## src/rtl/reg_file_16_pkg.sv

```systemverilog
// reg_file_16_pkg: register-file geometry shared by the register file, decode and hazard logic.
package reg_file_16_pkg;
    localparam int REG_ADDR_W = 4;
    localparam int NUM_REGS = 16;
    localparam int DEF_WIDTH = 16;
    typedef logic [REG_ADDR_W-1:0] reg_addr_t;
    localparam reg_addr_t R0_IDX = '0;
endpackage

```

## src/rtl/reg_file_16_read_port.sv

```systemverilog
// reg_read_port: 16:1 word select with R0 forced to zero.
// Optional write-through bypass when REGFILE_BYPASS_EN is defined.
module reg_read_port
    import reg_file_16_pkg::*;
#(
    parameter int WIDTH = DEF_WIDTH
) (
    input  logic [WIDTH-1:0]    i_regs [NUM_REGS],
    input  logic [NUM_REGS-1:0] i_busy,
    input  reg_addr_t           i_raddr,
    input  logic                i_we,
    input  reg_addr_t           i_waddr,
    input  logic [WIDTH-1:0]    i_wdata,
    input  logic                i_issue,
    input  reg_addr_t           i_issue_addr,
    output logic [WIDTH-1:0]    o_rdata,
    output logic                o_busy
);
    logic w_r0;
    assign w_r0 = (i_raddr == R0_IDX);
`ifdef REGFILE_BYPASS_EN
    logic w_hit;
    assign w_hit   = i_we && (i_waddr == i_raddr) && !w_r0;
    // A same-cycle issue to this register is a newer producer, so it stays busy.
    assign o_rdata = w_r0 ? '0 : (w_hit ? i_wdata : i_regs[i_raddr]);
    assign o_busy  = w_r0 ? 1'b0 : (w_hit ? (i_issue && (i_issue_addr == i_raddr)) : i_busy[i_raddr]);
`else
    logic w_unused;
    assign w_unused = ^{i_we, i_waddr, i_wdata, i_issue, i_issue_addr};
    assign o_rdata  = w_r0 ? '0 : i_regs[i_raddr];
    assign o_busy   = w_r0 ? 1'b0 : i_busy[i_raddr];
`endif
endmodule

```

## src/rtl/reg_file_16.sv

```systemverilog
// reg_file_16: 16-entry 1W/2R register file with per-register busy scoreboard.
// Define REGFILE_BYPASS_EN for write-through forwarding to both read ports.
module reg_file_16
    import reg_file_16_pkg::*;
#(
    parameter int WIDTH = DEF_WIDTH
) (
    input  logic             i_clk,
    input  logic             i_rst,
    input  logic             i_we,
    input  reg_addr_t        i_waddr,
    input  logic [WIDTH-1:0] i_wdata,
    input  logic             i_issue,
    input  reg_addr_t        i_issue_addr,
    input  reg_addr_t        i_raddr_a,
    input  reg_addr_t        i_raddr_b,
    output logic [WIDTH-1:0] o_rdata_a,
    output logic [WIDTH-1:0] o_rdata_b,
    output logic             o_busy_a,
    output logic             o_busy_b
);
    logic [WIDTH-1:0]    r_regs [NUM_REGS];
    logic [NUM_REGS-1:0] r_busy;
    logic [NUM_REGS-1:0] w_busy_nxt;
    logic                w_we_fwd;

    // Issue is applied after write-back so the newer producer wins on a collision.
    always_comb begin
        w_busy_nxt = r_busy;
        if (i_we) w_busy_nxt[i_waddr] = 1'b0;
        if (i_issue) w_busy_nxt[i_issue_addr] = 1'b1;
        w_busy_nxt[R0_IDX] = 1'b0;
    end

    always_ff @(posedge i_clk or posedge i_rst) begin
        if (i_rst) begin
            r_regs <= '{default: '0};
            r_busy <= '0;
        end else begin
            if (i_we && i_waddr != R0_IDX) r_regs[i_waddr] <= i_wdata;
            r_busy <= w_busy_nxt;
        end
    end

    // Forwarding is suppressed during reset so outputs read zero.
    assign w_we_fwd = i_we && !i_rst;

    reg_read_port #(.WIDTH(WIDTH)) u_port_a (
        .i_regs(r_regs), .i_busy(r_busy), .i_raddr(i_raddr_a),
        .i_we(w_we_fwd), .i_waddr(i_waddr), .i_wdata(i_wdata),
        .i_issue(i_issue), .i_issue_addr(i_issue_addr),
        .o_rdata(o_rdata_a), .o_busy(o_busy_a)
    );

    reg_read_port #(.WIDTH(WIDTH)) u_port_b (
        .i_regs(r_regs), .i_busy(r_busy), .i_raddr(i_raddr_b),
        .i_we(w_we_fwd), .i_waddr(i_waddr), .i_wdata(i_wdata),
        .i_issue(i_issue), .i_issue_addr(i_issue_addr),
        .o_rdata(o_rdata_b), .o_busy(o_busy_b)
    );
endmodule

```

## config.mk

```make
export PLATFORM = ihp-sg13g2
export DESIGN_NAME = reg_file_16
export DESIGN_NICKNAME = d
export VERILOG_FILES = /design/src/rtl/reg_file_16_pkg.sv /design/src/rtl/reg_file_16_read_port.sv /design/src/rtl/reg_file_16.sv
export SDC_FILE = /design/constraint.sdc
export NUM_CORES = 1
export LEC_CHECK = 0
export ABC_AREA = 0
export BUFFER_PORTS_ARGS = -buffer_cell sg13g2_buf_2
export CORE_ASPECT_RATIO = 0.75
export CORE_MARGIN = 25
export CORE_UTILIZATION = 50
export CTS_CLUSTER_DIAMETER = 120
export DETAILED_ROUTE_END_ITERATION = 12
export GPL_TIMING_DRIVEN = 1
export HOLD_SLACK_MARGIN = 0.12
export PLACE_DENSITY_LB_ADDON = 0.12
export SETUP_SLACK_MARGIN = 0.5
export SLEW_MARGIN = 40
export SYNTH_ARGS = -nofsm -noshare
export SYNTH_HDL_FRONTEND = slang
export SYNTH_SLANG_ARGS = --single-unit
```

## constraint.sdc

```tcl
create_clock -name i_clk -period 8.35 [get_ports i_clk]
set_input_delay 0.4175 -clock i_clk [delete_from_list [all_inputs] [get_ports i_clk]]
set_output_delay 0.4175 -clock i_clk [all_outputs]
set_load 0.005 [all_outputs]
```

# == Word level (Yosys, flattened, before mapping) ==
# Index checks and enable logic that the tools add are counted.
# word_totals
regBits,271
# classes
n_lt_le_gt_ge,10
muxes,23
bitwise_logic,6
reduce_logical,7
# ops
cell,count
256-bit bitwise mux,1
16-bit two-way mux,9
16-bit binary-select mux with 4-bit select,2
16-bit demux with 4-bit select,1
4-bit by 5-bit < comparator with 1-bit output (second input constant),4
16-bit bitwise AND,1
16-bit inverter,1
16-bit OR,1
5-bit greater-or-equal comparator (second input constant),3
4-bit inverter with 5-bit output,3
1-bit binary-select mux with 4-bit select,2
1-bit demux with 4-bit select,2
4-bit by 1-bit greater-or-equal comparator with 1-bit output (second input constant),2
4-bit logical NOT,2
1-bit two-way mux,6
5-bit by 1-bit < comparator with 1-bit output (second input constant),1
1-bit logical AND,4
4-bit nonzero test,1

# == Logic depth before layout (Yosys ltp) ==
# Gate-level depths: netlist of the first run.
# depth
ltp_word,9
mapped_depth,8
mapped_depth_nobuf,5

# == Cells and area by module ==
# From an unflattened synthesis of the first run, not the netlist that was laid out.
# hier_totals
hier_cells,991
area_unflattened_um2,26731.6
# by_module_without_submodules
mod,n_inst,cells_per_inst,area_per_inst_um2,seq_area_each_um2
reg_file_16,1,637,18505.1,12492.1
reg_read_port,2,177,4113.2,0.0

# == Worst setup path before layout of the first run ==
# OpenSTA, ideal clock, no wires.
# synth_path
path_kind,input to output
start,input i_raddr_b[0]
end,output o_rdata_b[12]
t_arrival_ps,1123
t_required_ps,7933
path_slack_ps,6809
path_stages,6
n_path_buf,3
cell_sequence,buf_8 -> buf_8 -> buf_8 -> mux4_1 -> mux2_1 -> mux2_1
# synth_between
elab_chain_cells,5
elab_cells_between_ends,6
cone_classes,mux (4); bitwise (1); reduce/logical (1)
# synth_rtl
item,line_no,source
"start, declared",reg_file_16.sv:16,"input reg_addr_t i_raddr_b,"
4-bit inverter with 5-bit output (not written as such),reg_file_16_read_port.sv:30,assign o_rdata = w_r0 ? '0 : i_regs[i_raddr];
16-bit binary-select mux with 4-bit select,reg_file_16_read_port.sv:30,
16-bit two-way mux (not written as such) (2 in series),reg_file_16_read_port.sv:30,
16-bit two-way mux (*),reg_file_16_read_port.sv:30,
"end, declared",reg_file_16.sv:18,"output logic [WIDTH-1:0] o_rdata_b,"
# Mark *: on every way between the ends. The rest lies on a longest branch, timed or not. The select of a mux whose other input is x is not followed.

# == Final worst setup path of the first run ==
# layout_path
start,input i_raddr_a[0]
end,output o_rdata_a[3]
# layout_between
elab_chain_cells,5
elab_cells_between_ends,6
cone_classes,mux (4); bitwise (1); reduce/logical (1)
# layout_rtl
item,line_no,source
"start, declared",reg_file_16.sv:15,"input reg_addr_t i_raddr_a,"
4-bit inverter with 5-bit output (not written as such),reg_file_16_read_port.sv:30,
16-bit binary-select mux with 4-bit select,reg_file_16_read_port.sv:30,
16-bit two-way mux (not written as such) (2 in series),reg_file_16_read_port.sv:30,
16-bit two-way mux (*),reg_file_16_read_port.sv:30,
"end, declared",reg_file_16.sv:17,"output logic [WIDTH-1:0] o_rdata_a,"
# Marked as above.

==> results of run 1 <==
-- worst max-delay path by stage --
stage              endpoint  slack, ps  cells past startpoint
2_1_floorplan    r_busy[10]       3420                      1
3_3_place_gp   o_rdata_a[3]       5690                     11
3_5_place_dp   o_rdata_a[3]       5640                     11
4_1_cts        o_rdata_a[3]       5640                     11
5_1_grt        o_rdata_a[3]       5500                     11
6_report       o_rdata_a[3]       5660                     11
-- layout make-up --
class / instances / area share [%]
flip-flops and latches: 255 / 45.0
multi-input cells: 711 / 42.7
repair buffers: 223 / 6.28
clock buffers: 41 / 5.99
inverters: 3 / 0.0653
clock inverters: 1 / 0.0196
-- through the flow --
stage	worst slack [ps]	utilization, %	hold slack, ps
CTS	5640	53.4	305
finish	5660	53.4	307
global placement	5690	50.2	297
detailed placement	5640	50.2	299
global route	5500	53.4	324
floorplan	3420	-	276
-- Yosys cell counts, drive strengths merged --
cell	number
mux4	73
nor3	6
nand2	39
and2	1
inv	3
nand3	2
dfrbpq	255
buf	128
mux2	352
nor2b	26
nand2b	27
or2	2
a21oi	33
o21ai	73
nor2	27
a22oi	47
nand3b	3
-- power by group through the flow --
stage	Sequential (uW)	Clock [uW]	Combinational (uW)
final	2160	1000	562
after global routing	2180	1040	609
after CTS	2150	1000	564
after detailed placement	2160	0	561
after global placement	2160	0	555
after floorplan	2140	0	451
-- cell families (layout without fill, tap and decap cells) --
logic type             after synthesis  after routing  synth area share (%)
multiplexers                       425            425                  35.0
flip-flops                         255            255                  47.3
AO/OA/AOI/OAI                      153            153                  5.57
AND/OR/NAND/NOR                    133            133                  4.39
buffers and inverters              131            268                  7.76
-- cells in the final DEF, fill, tap and decap left out --
cell type	n
and2_1	1
or2_1	2
dfrbpq_1	255
a22oi_1	47
nor2b_1	21
mux4_1	73
nor2_1	26
mux2_1	320
mux2_2	32
nor3_2	4
nor2_2	1
nor2b_2	5
inv_1	3
nand2b_1	27
a21oi_1	33
buf_2	69
buf_8	9
nor3_1	2
inv_2	1
nand2_2	3
buf_1	154
nand2_1	36
nand3b_1	3
o21ai_1	73
buf_16	32
nand3_1	2
-- state kept, by name, indices dropped and copies added, names as in the netlist --
register,count
r_busy,15
r_regs,240
-- routing by layer --
metal | vias to the layer above | wire, microns | track usage, %
Metal4 | 10 | 1230 | 0.158
Metal3 | 174 | 30600 | 18.2
Metal5 | - | 197 | 0.0614
Metal1 | 4588 | - | -
Metal2 | 4717 | 27600 | 21.3
-- critical path, stage by stage --
cell and delay [ps]:
buf_2 70, buf_1 220, buf_1 300, buf_1 260, buf_1 280, mux2_1 220
o21ai_1 90, a21oi_1 70, o21ai_1 120, nand2_1 130, buf_2 110
==> run summary, run 1 <==
run status - completed
# fillers - 2,621
first-pass GRT wire length - 86,100 microns
Synth Cell Area - 26,400 sq um
Inserted Clock Buffers - 41
Slew Viols, Final - 0
worst r2r path cells - 1
relative slew slack - 74.7%
Flop pwr share - 57.9%
std cell rows - 52
hold path depth - 2
clock-pin slew on the worst setup and hold paths - 30 ps
nets@finish - 1,271
GRT Util Overall - 9.87%
Cells after Synth - 1,097
Reg area - 12,500 sq um
Max FO, Critical Path - 8
clk_skew - 0 ps
endpoints failing setup - 0
Synth Net Count - 1,133
unrepaired setup endpoints after global routing - false
vias in the first global route - 10,326
clk sinks - 255
max-fanout violation count - 0
Max Clk Rate - 371 MHz
Initial DRC Count - 618
Root Buffer - buf_8
Crit Path Class - input port to output pin
YS warnings - 1
Net Switching - 724 uW
vias per std cell - 7.69
sequential-to-total area share from yosys stat - 47.3%
crit start category - input port
placed cell count - 1,192
Power Total - 3720 uW
hold endpoint - r_busy[4]
Max-cap violations - 0
Layout Cell Area excl Fill - 27,800 sq um
Reg2Reg Capture Point - r_regs[81]
Avg WL per Cell - 48.3 microns
Initial Utilization - 50.8%
worst slew pin tran - 635 ps
Yosys top cell area share - 47.3%
Distinct cells, synth - 27
Final Hold Fails - 0
area leader, netlist - dfrbpq_1
Tcrit/Tclk final - 32.2%
initial antenna violation count - 0
Peak VDD IR - 1390 uV
DRT Pass-1 Iters - 5
pin count of the biggest net entering global routing - 9
hold crit path type - register to register
Pwr per Cell Area - 134 nW/um^2
antenna cells - 0
CTS tree - built
Port Buf Inserts - 69
Die Height - 249 microns
Area growth syn-to-layout - 5.24%
Seq cells post-synth - 255
Final Critical Period - 2690 ps
P_leak - 1.73 uW
Vias - 9,489
Int Power - 3000 uW
Die Width - 315 microns
R2R Setup Slk - 7890 ps
share of cells above drive strength 1 - 12.6%
cts-stage hold buffer count - 0
Synth area leaders - dfrbpq_1 47%, mux2_1 22%, mux4_1 11%
reg2reg start - r_regs[81]
Worst Path Arrival - 2270 ps
dpl hpwl - 43,700 microns
Taps Inserted - 0
Placement Cell Area - 26,100 sq um
Sw Ratio - 19.5%
clk buf depth - 3
fin cells - 1,234
Combinational Power Share - 15.1%
Clock power frac - 27.0%
hold path startpoint - r_busy[4]
post-route ant nets - 0
area occupied by multi-input gates - 11,900 sq um
sum of negative setup slack - 0 ps
WP data required - 7930 ps
Skew-Pair Late Insertion Delay - 300 ps
CP endpoint kind - output pin
DR DRC count - 0
Core Area - 52,000 sq um
# IOs - 70
full die area - 78,500 sq um
H-tree Lvls - 3
Worst Setup SP - i_raddr_a[0]
Mean Syn Cell Area - 24.1 sq um
Final Wtd Congestion - 0.476
GRT overflow - 0
Routed Wire Length - 59,600 microns
postcts setup bufs - 0
CTS resizes - 0
Power figures use the tool's default switching activity.
==> run 2, diff against run 1 <==
clock period = 2.65 ns   (was 8.35 ns; I/O delays follow)
==> run 2 against run 1 <==
Compared with the run above: global-route usage increased by 0.14 points; first-iteration DRC count decreased by 16%; design area is 2.0% higher; sequential power increased to 3.1 times the previous value; largest power group unchanged; largest cell class unchanged; register-to-register slack worse by 6100 ps; critical path type unchanged; total power rose to 3.2 times the previous value; highest routed layer unchanged.
==> run summary, run 2 (synthesis results as in run 1) <==
H-tree Lvls - 3
Vias - 9,602
max reg flops - 240
Reg with most FFs - r_regs
clk buf depth - 3
CP top delay family - buffers and inverters
first-pass GRT wire length - 87,200 microns
Max FO, Critical Path - 8
Worst Path Arrival - 1660 ps
commonest non-fill, non-tap cell in the layout - mux2_1
postcts setup bufs - 0
Tcrit/Tclk final - 67.6%
clk sinks - 255
P_leak - 1.70 uW
pin count of the biggest net entering global routing - 9
Initial Utilization - 50.8%
routed wire length on Metal3 - 30,500 microns
final worst slack - 857 ps
Avg WL per Cell - 47.4 microns
critical-path cell list - buf_2, buf_1, buf_1, buf_1, mux2_1, a22oi_1, inv_1, mux4_1, buf_2
endpoints failing setup - 0
nets@finish - 1,310
run status - completed
worst slew pin tran - 572 ps
Peak VDD IR - 6760 uV
WP data required - 2520 ps
std cell rows - 52
Final Wtd Congestion - 0.478
Pwr per Cell Area - 416 nW/um^2
cts-stage hold buffer count - 25
Slew Viols, Final - 0
Area growth syn-to-layout - 7.35%
wl on Metal2 - 28,600 microns
share of cells above drive strength 1 - 13.7%
relative slew slack - 77.2%
Routed Wire Length - 60,400 microns
initial antenna violation count - 2
Core Area - 52,000 sq um
Max Clk Rate - 558 MHz
sum of negative setup slack - 0 ps
Die Width - 315 microns
crit start category - input port
vias in the first global route - 10,477
Largest stage delay, worst path - 310 ps
worst path bufs/invs - 6
Final Hold Fails - 0
antenna cells - 0
Initial DRC Count - 518
Die Height - 249 microns
DR DRC count - 0
Port Buf Inserts - 69
hold crit path type - input port to register
Crit Path Class - input port to output pin
Skew-Pair Late Insertion Delay - 300 ps
post-route ant nets - 0
dpl hpwl - 44,900 microns
Inserted Clock Buffers - 41
unrepaired setup endpoints after global routing - false
max-fanout violation count - 0
CTS tree - built
Metal4 routed WL - 1240 microns
DP Worst Slack - 867 ps
most frequent cells in the layout - 320 x mux2_1, 255 x dfrbpq_1, 150 x buf_1
GRT overflow - 0
Final Critical Period - 1790 ps
most frequent CP cell - buf_1
CP endpoint kind - output pin
biggest regs - r_regs x240, r_busy x15
DRT Pass-1 Iters - 5
full die area - 78,500 sq um
clk_skew - 0 ps
Root Buffer - buf_8
clock-pin slew on the worst setup and hold paths - 30 ps
Max-cap violations - 0
vias per std cell - 7.54
Crit-path slowest cell - buf_1
CTS resizes - 0
GRT Util Overall - 10.0%
# IOs - 70
Taps Inserted - 0
run 2: changes by cell type in the layout (fill, tap and decap cells not counted), sizes merged:
cell	change
buf	+14
dlygate4sd3	+25
run 2: area by class of cell:
cell class	count	area, sq um
clock buffer	41	1660
clock inverter	1	5.44
fill	2609	23600
inverter	3	23.6
multi-input combinational	711	11900
sequential	255	12500
timing repair buffer	262	2300
run 2: per-layer routing:
layer | part of all wire [%] | GRT usage, % | up-vias
Metal5 | 0.048 | 0 | -
Metal4 | 2.1 | 0.0273 | 6
Metal1 | - | - | 4654
Metal3 | 51 | 18.4 | 185
Metal2 | 47 | 21.9 | 4757
run 2: worst min-delay path, stage by stage:
cell	delay, ps
buf_2	80
nand2_2	90
o21ai_1	80
o21ai_1	40
run 2: final timing paths:
path	end	slack, ps	cells past startpoint	from
worst min-delay path	r_busy[11]	180	4	i_waddr[3]
worst max-delay path	o_busy_a	860	9	i_raddr_a[1]
worst min register to register	r_busy[3]	310	2	r_busy[3]
min in group asynchronous	r_regs[33]	240	3	i_rst
worst max register to register	r_busy[15]	1840	3	r_busy[15]
max in group asynchronous	r_busy[3]	1610	6	i_rst
run 2: metrics by stage:
step,power [uW],cells,hold slack [ps],utilization [%],area (sq um)
after floorplan,8070,1097,276,-,26400
after CTS,11800,1273,144,54.5,28300
final,11800,1273,178,54.5,28300
after detailed placement,8590,1206,302,50.5,26300
after global placement,8600,1206,296,50.5,26300
after global routing,12100,1273,150,54.5,28300
run 2: power breakdown:
group	internal [uW]	switching, uW
Sequential	6340	462
Clock	2000	1160
Combinational	1130	688
Total	9470	2310
